--- src/rtl/lsu_mc.sv ---
// Multi-cycle load/store unit: registers one core request, drives DMEM through a
// request/ack handshake, then returns one extended/flagged response pulse.
module lsu_mc #(
    parameter int XLEN     = 32,
    parameter int ADDR_W   = 32,
    parameter int MAX_WAIT = 15,
    localparam int NL      = XLEN / 8,
    localparam int LB      = $clog2(NL)
) (
    input  logic              clk,
    input  logic              reset,
    input  logic              req_valid,
    output logic              req_ready,
    input  logic              is_store,
    input  logic [2:0]        funct3,
    input  logic [ADDR_W-1:0] addr,
    input  logic [XLEN-1:0]   wdata,
    output logic              resp_valid,
    output logic [XLEN-1:0]   rdata,
    output logic              misaligned,
    output logic              timeout,
    output logic [ADDR_W-1:0] daddr,
    output logic [XLEN-1:0]   dwdata,
    output logic [NL-1:0]     dwe,
    output logic              dre,
    input  logic              dack,
    input  logic [XLEN-1:0]   drdata
);

    typedef enum logic [1:0] {
        S_IDLE   = 2'd0,
        S_ACCESS = 2'd1,
        S_RESP   = 2'd2
    } state_t;

    localparam logic [7:0] WAIT_LAST = 8'(MAX_WAIT - 1);

    state_t          r_state;
    state_t          w_state_nxt;
    logic [7:0]      r_wait;
    logic            r_is_store;
    logic [2:0]      r_f3;
    logic [LB-1:0]   r_lane;
    logic [LB-1:0]   w_lane;
    logic            w_accept;
    logic            w_req_ok;
    logic            w_wait_done;

    function automatic logic f_legal(input logic st, input logic [2:0] f3);
        logic ok;
        case (f3)
            3'b000, 3'b001, 3'b010: ok = 1'b1;
            3'b011:                 ok = (XLEN == 64);
            3'b100, 3'b101:         ok = !st;
            3'b110:                 ok = !st && (XLEN == 64);
            default:                ok = 1'b0;
        endcase
        return ok;
    endfunction

    function automatic logic f_aligned(input logic [2:0] f3, input logic [LB-1:0] lane);
        logic ok;
        case (f3[1:0])
            2'd0:    ok = 1'b1;
            2'd1:    ok = !lane[0];
            2'd2:    ok = (lane[1:0] == 2'b00);
            default: ok = (lane == '0);
        endcase
        return ok;
    endfunction

    function automatic logic [NL-1:0] f_mask(input logic [2:0] f3);
        logic [NL-1:0] m;
        case (f3[1:0])
            2'd0:    m = NL'(1);
            2'd1:    m = NL'(3);
            2'd2:    m = NL'(15);
            default: m = '1;
        endcase
        return m;
    endfunction

    // Pull the addressed bytes down to bit 0, then sign- or zero-extend by width code.
    function automatic logic [XLEN-1:0] f_ext(input logic [2:0] f3, input logic [LB-1:0] lane,
                                              input logic [XLEN-1:0] d);
        logic [XLEN-1:0]        s;
        logic signed [7:0]      b;
        logic signed [15:0]     h;
        logic signed [31:0]     w;
        logic signed [XLEN-1:0] e;
        s = d >> {lane, 3'b000};
        b = s[7:0];
        h = s[15:0];
        w = s[31:0];
        case (f3)
            3'b000:  e = XLEN'(b);
            3'b001:  e = XLEN'(h);
            3'b010:  e = XLEN'(w);
            3'b100:  e = s & XLEN'(32'h0000_00FF);
            3'b101:  e = s & XLEN'(32'h0000_FFFF);
            3'b110:  e = s & XLEN'(32'hFFFF_FFFF);
            default: e = s;
        endcase
        return e;
    endfunction

    assign req_ready   = (r_state == S_IDLE);
    assign w_accept    = req_valid && (r_state == S_IDLE);
    assign w_lane      = addr[LB-1:0];
    assign w_req_ok    = f_legal(is_store, funct3) && f_aligned(funct3, w_lane);
    assign w_wait_done = (r_wait == WAIT_LAST);

    always_ff @(posedge clk) begin
        if (!reset) r_state <= S_IDLE;
        else        r_state <= w_state_nxt;
    end

    always_comb begin
        w_state_nxt = r_state;
        case (r_state)
            S_IDLE:   if (w_accept) w_state_nxt = w_req_ok ? S_ACCESS : S_RESP;
            S_ACCESS: if (dack || w_wait_done) w_state_nxt = S_RESP;
            S_RESP:   w_state_nxt = S_IDLE;
            default:  w_state_nxt = S_IDLE;
        endcase
    end

    always_ff @(posedge clk) begin
        if (w_accept) begin
            r_is_store <= is_store;
            r_f3       <= funct3;
            r_lane     <= w_lane;
        end
    end

    always_ff @(posedge clk) begin
        if (!reset) begin
            r_wait     <= '0;
            dre        <= 1'b0;
            dwe        <= '0;
            daddr      <= '0;
            dwdata     <= '0;
            rdata      <= '0;
            misaligned <= 1'b0;
            timeout    <= 1'b0;
            resp_valid <= 1'b0;
        end else begin
            case (r_state)
                S_IDLE: begin
                    r_wait <= '0;
                    if (w_accept) begin
                        if (w_req_ok) begin
                            daddr <= {addr[ADDR_W-1:LB], {LB{1'b0}}};
                            if (is_store) begin
                                dwe    <= f_mask(funct3) << w_lane;
                                dwdata <= wdata << {w_lane, 3'b000};
                            end else begin
                                dre <= 1'b1;
                            end
                        end else begin
                            misaligned <= 1'b1;
                            rdata      <= '0;
                            resp_valid <= 1'b1;
                        end
                    end
                end
                S_ACCESS: begin
                    // An ack arriving on the final allowed cycle still completes normally.
                    if (dack) begin
                        dre        <= 1'b0;
                        dwe        <= '0;
                        rdata      <= r_is_store ? '0 : f_ext(r_f3, r_lane, drdata);
                        resp_valid <= 1'b1;
                    end else if (w_wait_done) begin
                        dre        <= 1'b0;
                        dwe        <= '0;
                        rdata      <= '0;
                        timeout    <= 1'b1;
                        resp_valid <= 1'b1;
                    end else begin
                        r_wait <= r_wait + 8'd1;
                    end
                end
                default: begin
                    resp_valid <= 1'b0;
                    misaligned <= 1'b0;
                    timeout    <= 1'b0;
                    rdata      <= '0;
                end
            endcase
        end
    end

endmodule
--- config.mk ---
export PLATFORM = ihp-sg13g2
export DESIGN_NAME = lsu_mc
export DESIGN_NICKNAME = d
export VERILOG_FILES = /design/src/rtl/lsu_mc.sv
export SDC_FILE = /design/constraint.sdc
export NUM_CORES = 1
export LEC_CHECK = 0
export ABC_CLOCK_PERIOD_IN_PS = 1800
export BUFFER_PORTS_ARGS = -buffer_cell sg13g2_buf_2
export CAP_MARGIN = 40
export CORE_MARGIN = 25
export CORE_UTILIZATION = 44
export CTS_CLUSTER_SIZE = 6
export DETAILED_ROUTE_END_ITERATION = 8
export PLACE_DENSITY = 0.8
export SLEW_MARGIN = 15
export SYNTH_ARGS = -nofsm -noshare
export SYNTH_HDL_FRONTEND = slang
export SYNTH_SLANG_ARGS = --single-unit
--- constraint.sdc ---
create_clock -name clk -period 1.8 [get_ports clk]
set_clock_uncertainty 0.2 [all_clocks]
set_input_delay 0.09 -clock clk [delete_from_list [all_inputs] [get_ports clk]]
set_output_delay 0.09 -clock clk [all_outputs]
set_load 0.02 [all_outputs]
==> results.md, run 1 <==
Run status:
- The flow ran to the end, but the final reports show violations.
- The final reports fail on max-fanout violations.

STA:
- The post-route setup TNS is 0 ns.
- The post-route clock period utilization is 0.980.
- The pin slew with the least headroom to its limit is 0.397 ns.
- The final-report max-slew violation count is 0.
- The max-fanout violation count came to 1.
- The final worst setup slack is 0.0357 ns.
- The normalized max-slew margin is 0.842.
- The routed design could run at a clock period as short as 1.76 ns.
- The final hold violation count is 0.
- Setup violations remaining at the end of the flow were counted as 0.
- The fmax is 567 MHz.

Place:
- The wire-length estimate of the detail-placed layout is 23900 um.
- Buffers placed on the I/O ports in this run total 206.
- Once placement finished, the instance area stood at 0.0140 mm2.
- Routability-driven placement finished with a final weighted congestion of 0.584.
- The worst setup slack before clock tree synthesis is 0.0979 ns.

Global routing:
- The Metal2 capacity usage during global routing is 0.292.
- The first global-routing pass estimated 54900 um of wire.
- The remaining global-route overflow is 0.
- The initial antenna violation count is 0.
- The Metal4 global-route usage is 0.0109.
- The busiest metal layer after global routing is Metal2.
- The Metal3 routing resource usage after global routing is 0.155.
- Entering global routing, the biggest net connects 17 pins.
- The overall routing resource usage is 0.111.
- The via count of the first global-routing pass came to 7047.

Yosys:
- The share of synthesized area in the top cell type comes to 0.513.
- The most common cell in the netlist is sg13g2_dfrbpq_1.
- Counting distinct cell types in the post-synthesis netlist gives 36.
- The synthesized area divided by synthesized cell count is 16.9 um2.
- The sequential area share after synthesis is 0.513.
- The count of warnings emitted by yosys is 1.
- The most frequently used flop master after synthesis is sg13g2_dfrbpq_1.
- The total of flip-flops plus latches after synthesis is 118.
- The post-synthesis cell count is 667.
- The summed instance area of the synthesized netlist is 0.0113 mm2.
- Ranked by total cell area, the synthesized netlist is headed by sg13g2_dfrbpq_1, sg13g2_mux2_1, sg13g2_a21oi_1.
- The biggest area contributor in the post-synthesis netlist is sg13g2_dfrbpq_1.
- By count the netlist is led by sg13g2_dfrbpq_1, sg13g2_nand2_1, sg13g2_a21oi_1.

Layout:
- At the end of the flow the core is filled with cells to 0.710.
- The finished cells cover 0.0175 mm2.
- The area growth from synthesis to final layout is 55.6%.
- The ratio of cells with drive above 1 in the final layout is 0.235.
- The antenna diode count is 0.
- For this run, the post-layout net count is 1287.

Route:
- The number of DRC markers after the initial detailed-route iteration is 725.
- The ratio of routed vias to standard cells is 6.01.
- The number of iterations in the first detailed-routing pass is 5.
- The average routed wire per standard cell is 31.6 um.
- In this run the remaining antenna-violating nets after routing total 0.
- After detailed routing, the total wire length is 37700 um.
- The number of DRC violations after detailed routing is 0.
- Detailed routing inserted a total of 7157 vias.

Floorplanning:
- The die extent in x is 210 um.
- The floorplan core area is 0.0247 mm2.
- The starting density of the core is 0.457.
- The number of placement rows is 41.
- The die is 210 um tall.
- During tapcell insertion the tool placed 0 well taps.
- During I/O placement, the number of pins put on the boundary was 209.
- The area enclosed by the die boundary is 0.0441 mm2.

Setup path:
- The critical path endpoint category is a register.
- The category of the critical setup timing path is in -> reg.
- The required time of the worst setup path is 1.82 ns.
- The arrival time reported for the critical path endpoint is 1.78 ns.
- The worst setup path is launched from an input port.
- Of all nets on the critical path, the largest fanout is 8.

Clock tree:
- The CTS tree is done.
- No sink is reached through more buffers than the 3 on the longest clock path.
- The post-CTS clock slew at the launch and capture registers of the worst setup and hold paths is 0.03 ns.
- The total clock buffers created by CTS is 49.
- The number of sinks driven by the clock tree is 118.
- The clock tree root driver cell is sg13g2_buf_8.
- In this run the number of H-tree levels came out at 5.
- The clock insertion delay at the later pin of the skew report is 0.37 ns.

Hold path:
- The tightest min-delay check is of the in -> reg type.

Pwr:
- The design draws 0.00842 W.
- The reported leakage power is 620 nW.
- The worst vdd rail ir drop is 7360 uV.
- Dividing total power by cell area gives a power density of 480 mW/mm2.

Run:
- Max-cap violations in this run came to 0.
==> repair_timing <==
action | CTS | global route
endpoints found under the hold margin | 116 | 0
resized for setup | 0 | 6
hold buffers | 119 | 0
setup buffers | 0 | 3
setup endpoints to repair | 0 | 42
==> final timing paths <==
kind | from | endpoint | slack, ns | cells after the start
worst max-delay path | addr[0] | daddr[25]$_SDFFE_PN0P_ | 0.04 | 10
worst min-delay path | addr[27] | daddr[27]$_SDFFE_PN0P_ | 0.07 | 4
worst max register to register | r_lane[1]$_DFFE_PP_ | rdata[12]$_SDFFE_PN0P_ | 0.05 | 6
worst min register to register | timeout$_SDFFE_PN0P_ | timeout$_SDFFE_PN0P_ | 0.08 | 2
==> stage by stage <==
step                hold slack (ns)  instances
finish                       0.0735       1191
global placement             0.0613       1010
CTS                          0.0473       1188
global route                 0.0622       1191
detailed placement           0.0634       1010
floorplan                  -0.00424        785
==> area by class of cell <==
cell class / count / area (um2)
clock buffer: 49 / 1500
timing repair buffer: 406 / 4470
tie: 120 / 871
multi-input combinational: 478 / 4810
sequential: 118 / 5780
clock inverter: 10 / 54.4
inverter: 10 / 56.2
fill: 1010 / 7150
==> cells by family (layout without fill, tap and decap cells) <==
logic type	Yosys count	count (layout)	share of synthesized area
multiplexers	48	48	0.0808
buffers and inverters	69	475	0.0605
AND/OR/NAND/NOR	232	232	0.169
AO/OA/AOI/OAI	194	194	0.170
other	2	120	0.00129
XOR/XNOR	4	4	0.00515
flip-flops	118	118	0.513
==> report_power, final <==
part           internal, W  switching (W)
clock              0.00265        0.00110
combinational     0.000486       0.000476
sequential         0.00366      0.0000428
total              0.00679        0.00162
==> registers in the layout (all words and copies together), names as in the netlist <==
name	flops
timeout	1
resp_valid	1
daddr	30
rdata	32
dwe	4
r_state	2
r_is_store	1
r_wait	8
dwdata	32
r_f3	3
dre	1
r_lane	2
misaligned	1
==> cells in the final DEF (no fill, tap or decap), drive strengths merged <==
| cell | n |
|---|---|
| and3 | 1 |
| nor4 | 1 |
| tiehi | 118 |
| nor2 | 48 |
| a22oi | 6 |
| a221oi | 14 |
| mux2 | 46 |
| inv | 20 |
| and2 | 1 |
| dlygate4sd3 | 119 |
| o21ai | 70 |
| or3 | 2 |
| nand4 | 2 |
| a21o | 19 |
| xor2 | 3 |
| tielo | 2 |
| a21oi | 85 |
| nand3 | 32 |
| nor3 | 23 |
| nand2b | 5 |
| nand2 | 96 |
| or4 | 2 |
| mux4 | 2 |
| or2 | 2 |
| buf | 336 |
| dfrbpq | 118 |
| xnor2 | 1 |
| nor2b | 17 |
==> worst max-delay path: stages <==
cell                  delay [ns]
sg13g2_buf_2                0.07
sg13g2_dlygate4sd3_1        0.45
sg13g2_nor2_1               0.16
sg13g2_a22oi_1              0.17
sg13g2_buf_1                0.18
sg13g2_nor2_2               0.11
sg13g2_buf_2                0.15
sg13g2_buf_1                0.19
sg13g2_nand2_1              0.09
sg13g2_a21oi_1              0.13
==> per-layer routing <==
layer   routed length (um)  vias up  part of all wire
Metal4                3500       12             0.093
Metal1                   -     3342                 -
Metal2               19300     3339              0.51
Metal5                  25        -           0.00066
Metal3               14900      464              0.40
Note: power is estimated with default switching activity, not from simulation.
==> run 2: changes to the inputs <==
--- a/config.mk
+++ b/config.mk
@@ -9,10 +9,11 @@
 export BUFFER_PORTS_ARGS = -buffer_cell sg13g2_buf_2
 export CAP_MARGIN = 40
 export CORE_MARGIN = 25
-export CORE_UTILIZATION = 44
+export CORE_UTILIZATION = 53
 export CTS_CLUSTER_SIZE = 6
 export DETAILED_ROUTE_END_ITERATION = 8
-export PLACE_DENSITY = 0.8
+export PLACE_DENSITY = 0.93
+export RECOVER_POWER = 100
 export SLEW_MARGIN = 15
 export SYNTH_ARGS = -nofsm -noshare
 export SYNTH_HDL_FRONTEND = slang
==> results.md, run 2 (synthesized netlist as in run 1, its figures left out) <==
Layout:
- The final-layout fill cell count is 650 (was 1010).
- Largest registers: dwdata: 32 flops, rdata: 32 flops, daddr: 30 flops (unchanged).
- The area of all placed cells without fillers is 0.0176 mm2 (was 0.0175 mm2).
- The area growth from synthesis to final layout is 55.6% (about the same).
- The number of nets at the end of the flow is 1302 (was 1287).
- The most common cell after layout, fill and taps aside is sg13g2_buf_1 (was sg13g2_buf_2).
- The antenna diode count is 0 (unchanged).
- The final cell utilization of the core was 0.843 (was 0.710).
- Top library cells by usage in the layout, fill and taps aside: sg13g2_buf_1, sg13g2_dlygate4sd3_1, sg13g2_buf_2 (was sg13g2_buf_2, sg13g2_dlygate4sd3_1, sg13g2_dfrbpq_1, sg13g2_tiehi, sg13g2_nand2_1).
- The area of the multi-input gates came to 0.00482 mm2 (was 0.00481 mm2).
- The ratio of cells with drive above 1 in the final layout came to 0.157 (was 0.235).
- The post-layout instance count excluding filler cells was 1206 (was 1191).
- The register cell area after layout is 0.00578 mm2 (about the same).

Clock tree:
- The CTS tree is done (unchanged).
- The number of sinks driven by the clock tree came to 118 (unchanged).
- The maximum clock path buffer count is 3 (unchanged).
- The clock insertion delay at the later pin of the skew report is 0.37 ns (about the same).
- The post-CTS clock slew at the launch and capture registers of the worst setup and hold paths is 0.03 ns (about the same).
- The clock tree root driver cell is sg13g2_buf_8 (unchanged).
- The number of H-tree levels is 5 (unchanged).
- The total clock buffers created by CTS was 49 (unchanged).

Route:
- The number of DRC violations after detailed routing came to 0 (unchanged).
- The average routed wire per standard cell is 42.0 um (was 31.6 um).
- The ratio of routed vias to standard cells is 7.06 (was 6.01).
- The total number of vias is 8510 (was 7157).
- The number of DRC markers after the initial detailed-route iteration is 1195 (was 725).
- The number of iterations in the first detailed-routing pass is 5 (unchanged).
- The total routed wirelength came to 50700 um (was 37700 um).
- The remaining antenna violation count after routing is 0 (unchanged).

Setup path:
- The critical path endpoint category is a register (unchanged).
- The maximum fanout encountered on the critical timing path is 7 (was 8).
- The category of the critical setup timing path is in -> reg (unchanged).
- The largest stage delay on the critical path is 0.42 ns (was 0.45 ns).
- The element type at the critical path start is an input port (unchanged).
- Critical Path, Cell by Cell: dlygate4sd3_1 > buf_4 > nor2_2 > a22oi_1 > buf_2 > nor2_2 > nand2_1 > dlygate4sd3_1 > a21oi_1 (was buf_2 > dlygate4sd3_1 > nor2_1 > a22oi_1 > buf_1 > nor2_2 > buf_2 > buf_1 > nand2_1 > a21oi_1).
- The required time of the worst setup path was 1.81 ns (was 1.82 ns).
- The arrival time reported for the critical path endpoint was 1.89 ns (was 1.78 ns).
- The cell type of the slowest stage on the worst timing path is sg13g2_dlygate4sd3_1 (unchanged).

Pwr:
- The worst vdd rail ir drop is 8140 uV (was 7360 uV).
- The total power per unit cell area came to 495 mW/mm2 (was 480 mW/mm2).
- The reported leakage power is 389 nW (was 620 nW).
- The total power consumption of the routed design is 0.00868 W (was 0.00842 W).

Floorplanning:
- The vertical extent of the die came to 196 um (was 210 um).
- The die extent in x is 196 um (was 210 um).
- The floorplan core area is 0.0208 mm2 (was 0.0247 mm2).
- The number of placement rows is 38 (was 41).
- The tap cell count was 0 (unchanged).
- The starting density of the core is 0.542 (was 0.457).
- The area enclosed by the die boundary was 0.0384 mm2 (was 0.0441 mm2).
- The number of I/O pins is 209 (unchanged).

Global routing:
- The maximum number of pins on one net before global-route repair is 17 (unchanged).
- The overall routing resource usage is 0.160 (was 0.111).
- The remaining global-route overflow came to 0 (unchanged).
- The global-route wire length before repair is 67200 um (was 54900 um).
- The initial antenna violation count is 0 (unchanged).
- The via count of the first global-routing pass is 7833 (was 7047).

STA:
- The count of final setup violators is 3 (was 0).
- The final worst setup slack was -0.0873 ns (was 0.0357 ns).
- The final hold violation count is 0 (unchanged).
- The final-report max-slew violation count came to 0 (unchanged).
- The pin slew with the least headroom to its limit is 0.391 ns (was 0.397 ns).
- The max-fanout violation count was 1 (unchanged).
- The normalized max-slew margin was 0.844 (was 0.842).
- The minimum clock period came to 1.89 ns (was 1.76 ns).
- The fmax is 530 MHz (was 567 MHz).
- The post-route clock period utilization is 1.05 (was 0.980).

Place:
- The routability congestion estimate is 0.629 (was 0.584).
- The detailed placer's ending HPWL is 24100 um (was 23900 um).
- The quantity of I/O buffers inserted on ports came to 206 (unchanged).
- The number of placed instances with taps included is 1012 (was 1010).
- The instance area at placement is 0.0140 mm2 (about the same).

Run status:
- Status: finished, violations left (unchanged).
- Violations in the final reports: max-fanout violations, negative setup slack (was max-fanout violations).

Run:
- The number of violations of the max-capacitance limit is 0 (unchanged).

Hold path:
- The path class of the lowest-slack min-delay path is in -> reg (unchanged).
run 2: final timing paths:
path / start / end / cells after the start / slack, ns
hold / removal: addr[16] / daddr[16]$_SDFFE_PN0P_ / 4 / 0.1
setup / recovery: addr[1] / daddr[10]$_SDFFE_PN0P_ / 9 / -0.09
hold reg to reg: timeout$_SDFFE_PN0P_ / timeout$_SDFFE_PN0P_ / 2 / 0.1
setup reg to reg: r_state[1]$_SDFFE_PN0P_ / daddr[10]$_SDFFE_PN0P_ / 7 / 0
run 2: per-stage QoR:
stage                     TNS, ns  setup slack [ns]  hold slack [ns]
after floorplan                 0             0.409         -0.00424
after detailed placement        0             0.210           0.0649
after CTS                       0            0.0462           0.0601
after global routing       -0.219            -0.106           0.0626
final                      -0.135           -0.0873           0.0994
after global placement          0             0.312           0.0631
run 2: where the power goes:
part / internal (W) / switching [W]
registers: 0.00366 / 0.0000583
clock network: 0.00265 / 0.00125
logic: 0.000489 / 0.000577
run 2: area by class of cell:
type | instances | area share
Inverter | 10 | 0.00320
Sequential cell | 118 | 0.329
Timing Repair Buffer | 421 | 0.254
Tie cell | 120 | 0.0496
Multi-Input combinational cell | 478 | 0.275
Clock buffer | 49 | 0.0857
Clock inverter | 10 | 0.00310
run 2: critical path, delay by kind of cell:
kind                   cells  cell delay, ns
and+or+nand+nor            3            0.42
AOI/OAI and AO/OA          2            0.31
buffers and inverters      4            1.08
run 2: per-layer routing:
layer	global-route usage	routed length, um	vias up
Metal2	0.406	21600	4000
Metal4	0.0482	9900	54
Metal5	0	168	-
Metal3	0.212	19000	1081
Metal1	-	-	3375
run 2: repair_timing:
item | CTS | global route
setup buffers | 0 | 8
hold endpoints to repair | 115 | 0
hold buffers | 127 | 0
gates resized for setup | 0 | 21
setup endpoints to repair | 0 | 70
==> run 3: changes to the inputs <==
--- a/config.mk
+++ b/config.mk
@@ -13,7 +13,6 @@
 export CTS_CLUSTER_SIZE = 6
 export DETAILED_ROUTE_END_ITERATION = 8
 export PLACE_DENSITY = 0.93
-export RECOVER_POWER = 100
 export SLEW_MARGIN = 15
 export SYNTH_ARGS = -nofsm -noshare
 export SYNTH_HDL_FRONTEND = slang
==> results.md, run 3 (synthesized netlist as in run 1, its figures left out) <==
Global routing:
- The remaining global-route overflow was 0 (unchanged).
- The global-route wire length before repair is 67200 um (unchanged).
- The maximum number of pins on one net before global-route repair is 17 (unchanged).
- The overall routing resource usage came to 0.160 (unchanged).
- The initial antenna violation count was 0 (unchanged).
- The via count of the first global-routing pass is 7833 (unchanged).

STA:
- The count of final setup violators is 4 (was 3).
- The fmax is 530 MHz (about the same).
- The max-fanout violation count is 1 (unchanged).
- The pin slew with the least headroom to its limit is 0.386 ns (was 0.391 ns).
- The normalized max-slew margin came to 0.846 (was 0.844).
- The minimum clock period is 1.89 ns (about the same).
- The worst hold slack after final layout is 0.0935 ns (was 0.0994 ns).
- The final hold violation count is 0 (unchanged).
- The final worst setup slack was -0.0865 ns (was -0.0873 ns).
- The final-report max-slew violation count was 0 (unchanged).
- The post-route clock period utilization is 1.05 (about the same).

Route:
- The number of DRC markers after the initial detailed-route iteration is 1296 (was 1195).
- The number of iterations in the first detailed-routing pass is 5 (unchanged).
- The average routed wire per standard cell is 42.1 um (was 42.0 um).
- The ratio of routed vias to standard cells is 7.09 (was 7.06).
- The total routed wirelength is 50800 um (was 50700 um).
- The number of DRC violations after detailed routing was 0 (unchanged).
- The total number of vias is 8553 (was 8510).
- The remaining antenna violation count after routing is 0 (unchanged).

Pwr:
- The total power per unit cell area is 490 mW/mm2 (was 495 mW/mm2).
- The part of the power in registers was 0.428 (about the same).
- The switching fraction of total power was 0.217 (about the same).
- The clock power share is 0.449 (about the same).
- The internal power was 0.00681 W (was 0.00680 W).
- The reported leakage power is 396 nW (was 389 nW).
- The combinational power share is 0.124 (was 0.123).
- The worst vdd rail ir drop came to 9050 uV (was 8140 uV).
- The power spent charging and discharging nets is 0.00189 W (about the same).

Clock tree:
- The number of H-tree levels is 5 (unchanged).
- The number of sinks driven by the clock tree is 118 (unchanged).
- The total clock buffers created by CTS is 49 (unchanged).
- The clock tree root driver cell is sg13g2_buf_8 (unchanged).
- The clock insertion delay at the later pin of the skew report came to 0.37 ns (about the same).
- The post-CTS clock slew at the launch and capture registers of the worst setup and hold paths is 0.03 ns (about the same).
- The maximum clock path buffer count came to 3 (unchanged).
- The CTS tree is done (unchanged).

Floorplanning:
- The number of placement rows is 38 (unchanged).
- The tap cell count is 0 (unchanged).
- The area enclosed by the die boundary came to 0.0384 mm2 (unchanged).
- The starting density of the core was 0.542 (unchanged).
- The die extent in x is 196 um (unchanged).
- The vertical extent of the die came to 196 um (unchanged).
- The floorplan core area is 0.0208 mm2 (unchanged).
- The number of I/O pins came to 209 (unchanged).

Setup path:
- The reg2reg setup slack is 0.01 ns (was 0 ns).
- The maximum fanout encountered on the critical timing path is 7 (unchanged).
- The required time of the worst setup path came to 1.81 ns (about the same).
- The element type at the critical path start is an input port (unchanged).
- The critical path endpoint category is a register (unchanged).
- The category of the critical setup timing path is in -> reg (unchanged).
- The arrival time reported for the critical path endpoint is 1.89 ns (about the same).

Run status:
- Status: finished, violations left (unchanged).
- Violations in the final reports: max-fanout violations, negative setup slack (unchanged).

Layout:
- Top library cells by usage in the layout, fill and taps aside: sg13g2_buf_2, sg13g2_dlygate4sd3_1, sg13g2_tiehi (was sg13g2_buf_1, sg13g2_dlygate4sd3_1, sg13g2_buf_2).
- The final cell utilization of the core was 0.852 (was 0.843).
- Largest registers: dwdata: 32 flops, rdata: 32 flops, daddr: 30 flops (unchanged).
- The ratio of cells with drive above 1 in the final layout is 0.241 (was 0.157).
- The area growth from synthesis to final layout is 57.3% (was 55.6%).
- The most common cell after layout, fill and taps aside is sg13g2_buf_2 (was sg13g2_buf_1).
- The number of nets at the end of the flow is 1302 (unchanged).
- The antenna diode count was 0 (unchanged).

Place:
- The quantity of I/O buffers inserted on ports is 206 (unchanged).
- The detailed placer's ending HPWL is 24100 um (unchanged).
- The worst setup slack before clock tree synthesis is 0.210 ns (unchanged).
- The routability congestion estimate is 0.629 (unchanged).

Hold path:
- The path class of the lowest-slack min-delay path is in -> reg (unchanged).

Run:
- The number of violations of the max-capacitance limit is 0 (unchanged).
run 3: through the flow:
step | setup TNS, ns | cells | power [W] | area [um2]
finish | -0.162 | 1206 | 0.00870 | 17700
floorplan | 0 | 785 | 0.00418 | 12100
detailed placement | 0 | 1012 | 0.00442 | 14000
CTS | 0 | 1198 | 0.00835 | 17600
global route | -0.219 | 1206 | 0.00886 | 17700
global placement | 0 | 1012 | 0.00440 | 14000
run 3: cell type report:
class,instances,area (um2)
sequential,118,5780
multi-input combinational,478,4820
timing repair buffer,421,4650
fill,567,3080
clock buffer,49,1500
tie,120,871
inverter,10,56.2
clock inverter,10,54.4
run 3: final timing paths:
path | cells after the start | from | end
max | 9 | addr[1] | daddr[10]$_SDFFE_PN0P_
min | 4 | addr[16] | daddr[16]$_SDFFE_PN0P_
max reg2reg | 7 | r_state[1]$_SDFFE_PN0P_ | daddr[10]$_SDFFE_PN0P_
min reg2reg | 2 | timeout$_SDFFE_PN0P_ | timeout$_SDFFE_PN0P_
run 3: critical path, cell delays in order:
cell	delay, ns
sg13g2_dlygate4sd3_1	0.40
sg13g2_buf_4	0.12
sg13g2_nor2_2	0.11
sg13g2_a22oi_1	0.14
sg13g2_buf_2	0.15
sg13g2_nor2_2	0.18
sg13g2_nand2_1	0.12
sg13g2_dlygate4sd3_1	0.42
sg13g2_a21oi_1	0.17
run 3: per-layer routing:
| layer | vias to the layer above | wire [um] | track usage | part of all wire |
|---|---|---|---|---|
| Metal5 | - | 250 | 0 | 0.0049 |
| Metal2 | 4022 | 21600 | 0.406 | 0.43 |
| Metal4 | 62 | 9930 | 0.0482 | 0.20 |
| Metal1 | 3377 | - | - | - |
| Metal3 | 1092 | 18900 | 0.212 | 0.37 |
run 3: power groups by stage:
stage	Clock, W	Sequential, W	Combinational (W)
floorplan	0	0.00374	0.000441
global placement	0	0.00373	0.000671
detailed placement	0	0.00373	0.000689
CTS	0.00373	0.00370	0.000922
global route	0.00402	0.00372	0.00112
finish	0.00390	0.00372	0.00108
run 3: repair_timing:
item | 4_1_cts | 5_1_grt
hold endpoints to repair | 115 | 0
endpoints found under the setup margin | 0 | 70
gates resized for setup | 0 | 21
setup buffers | 0 | 8
hold buffers | 127 | 0
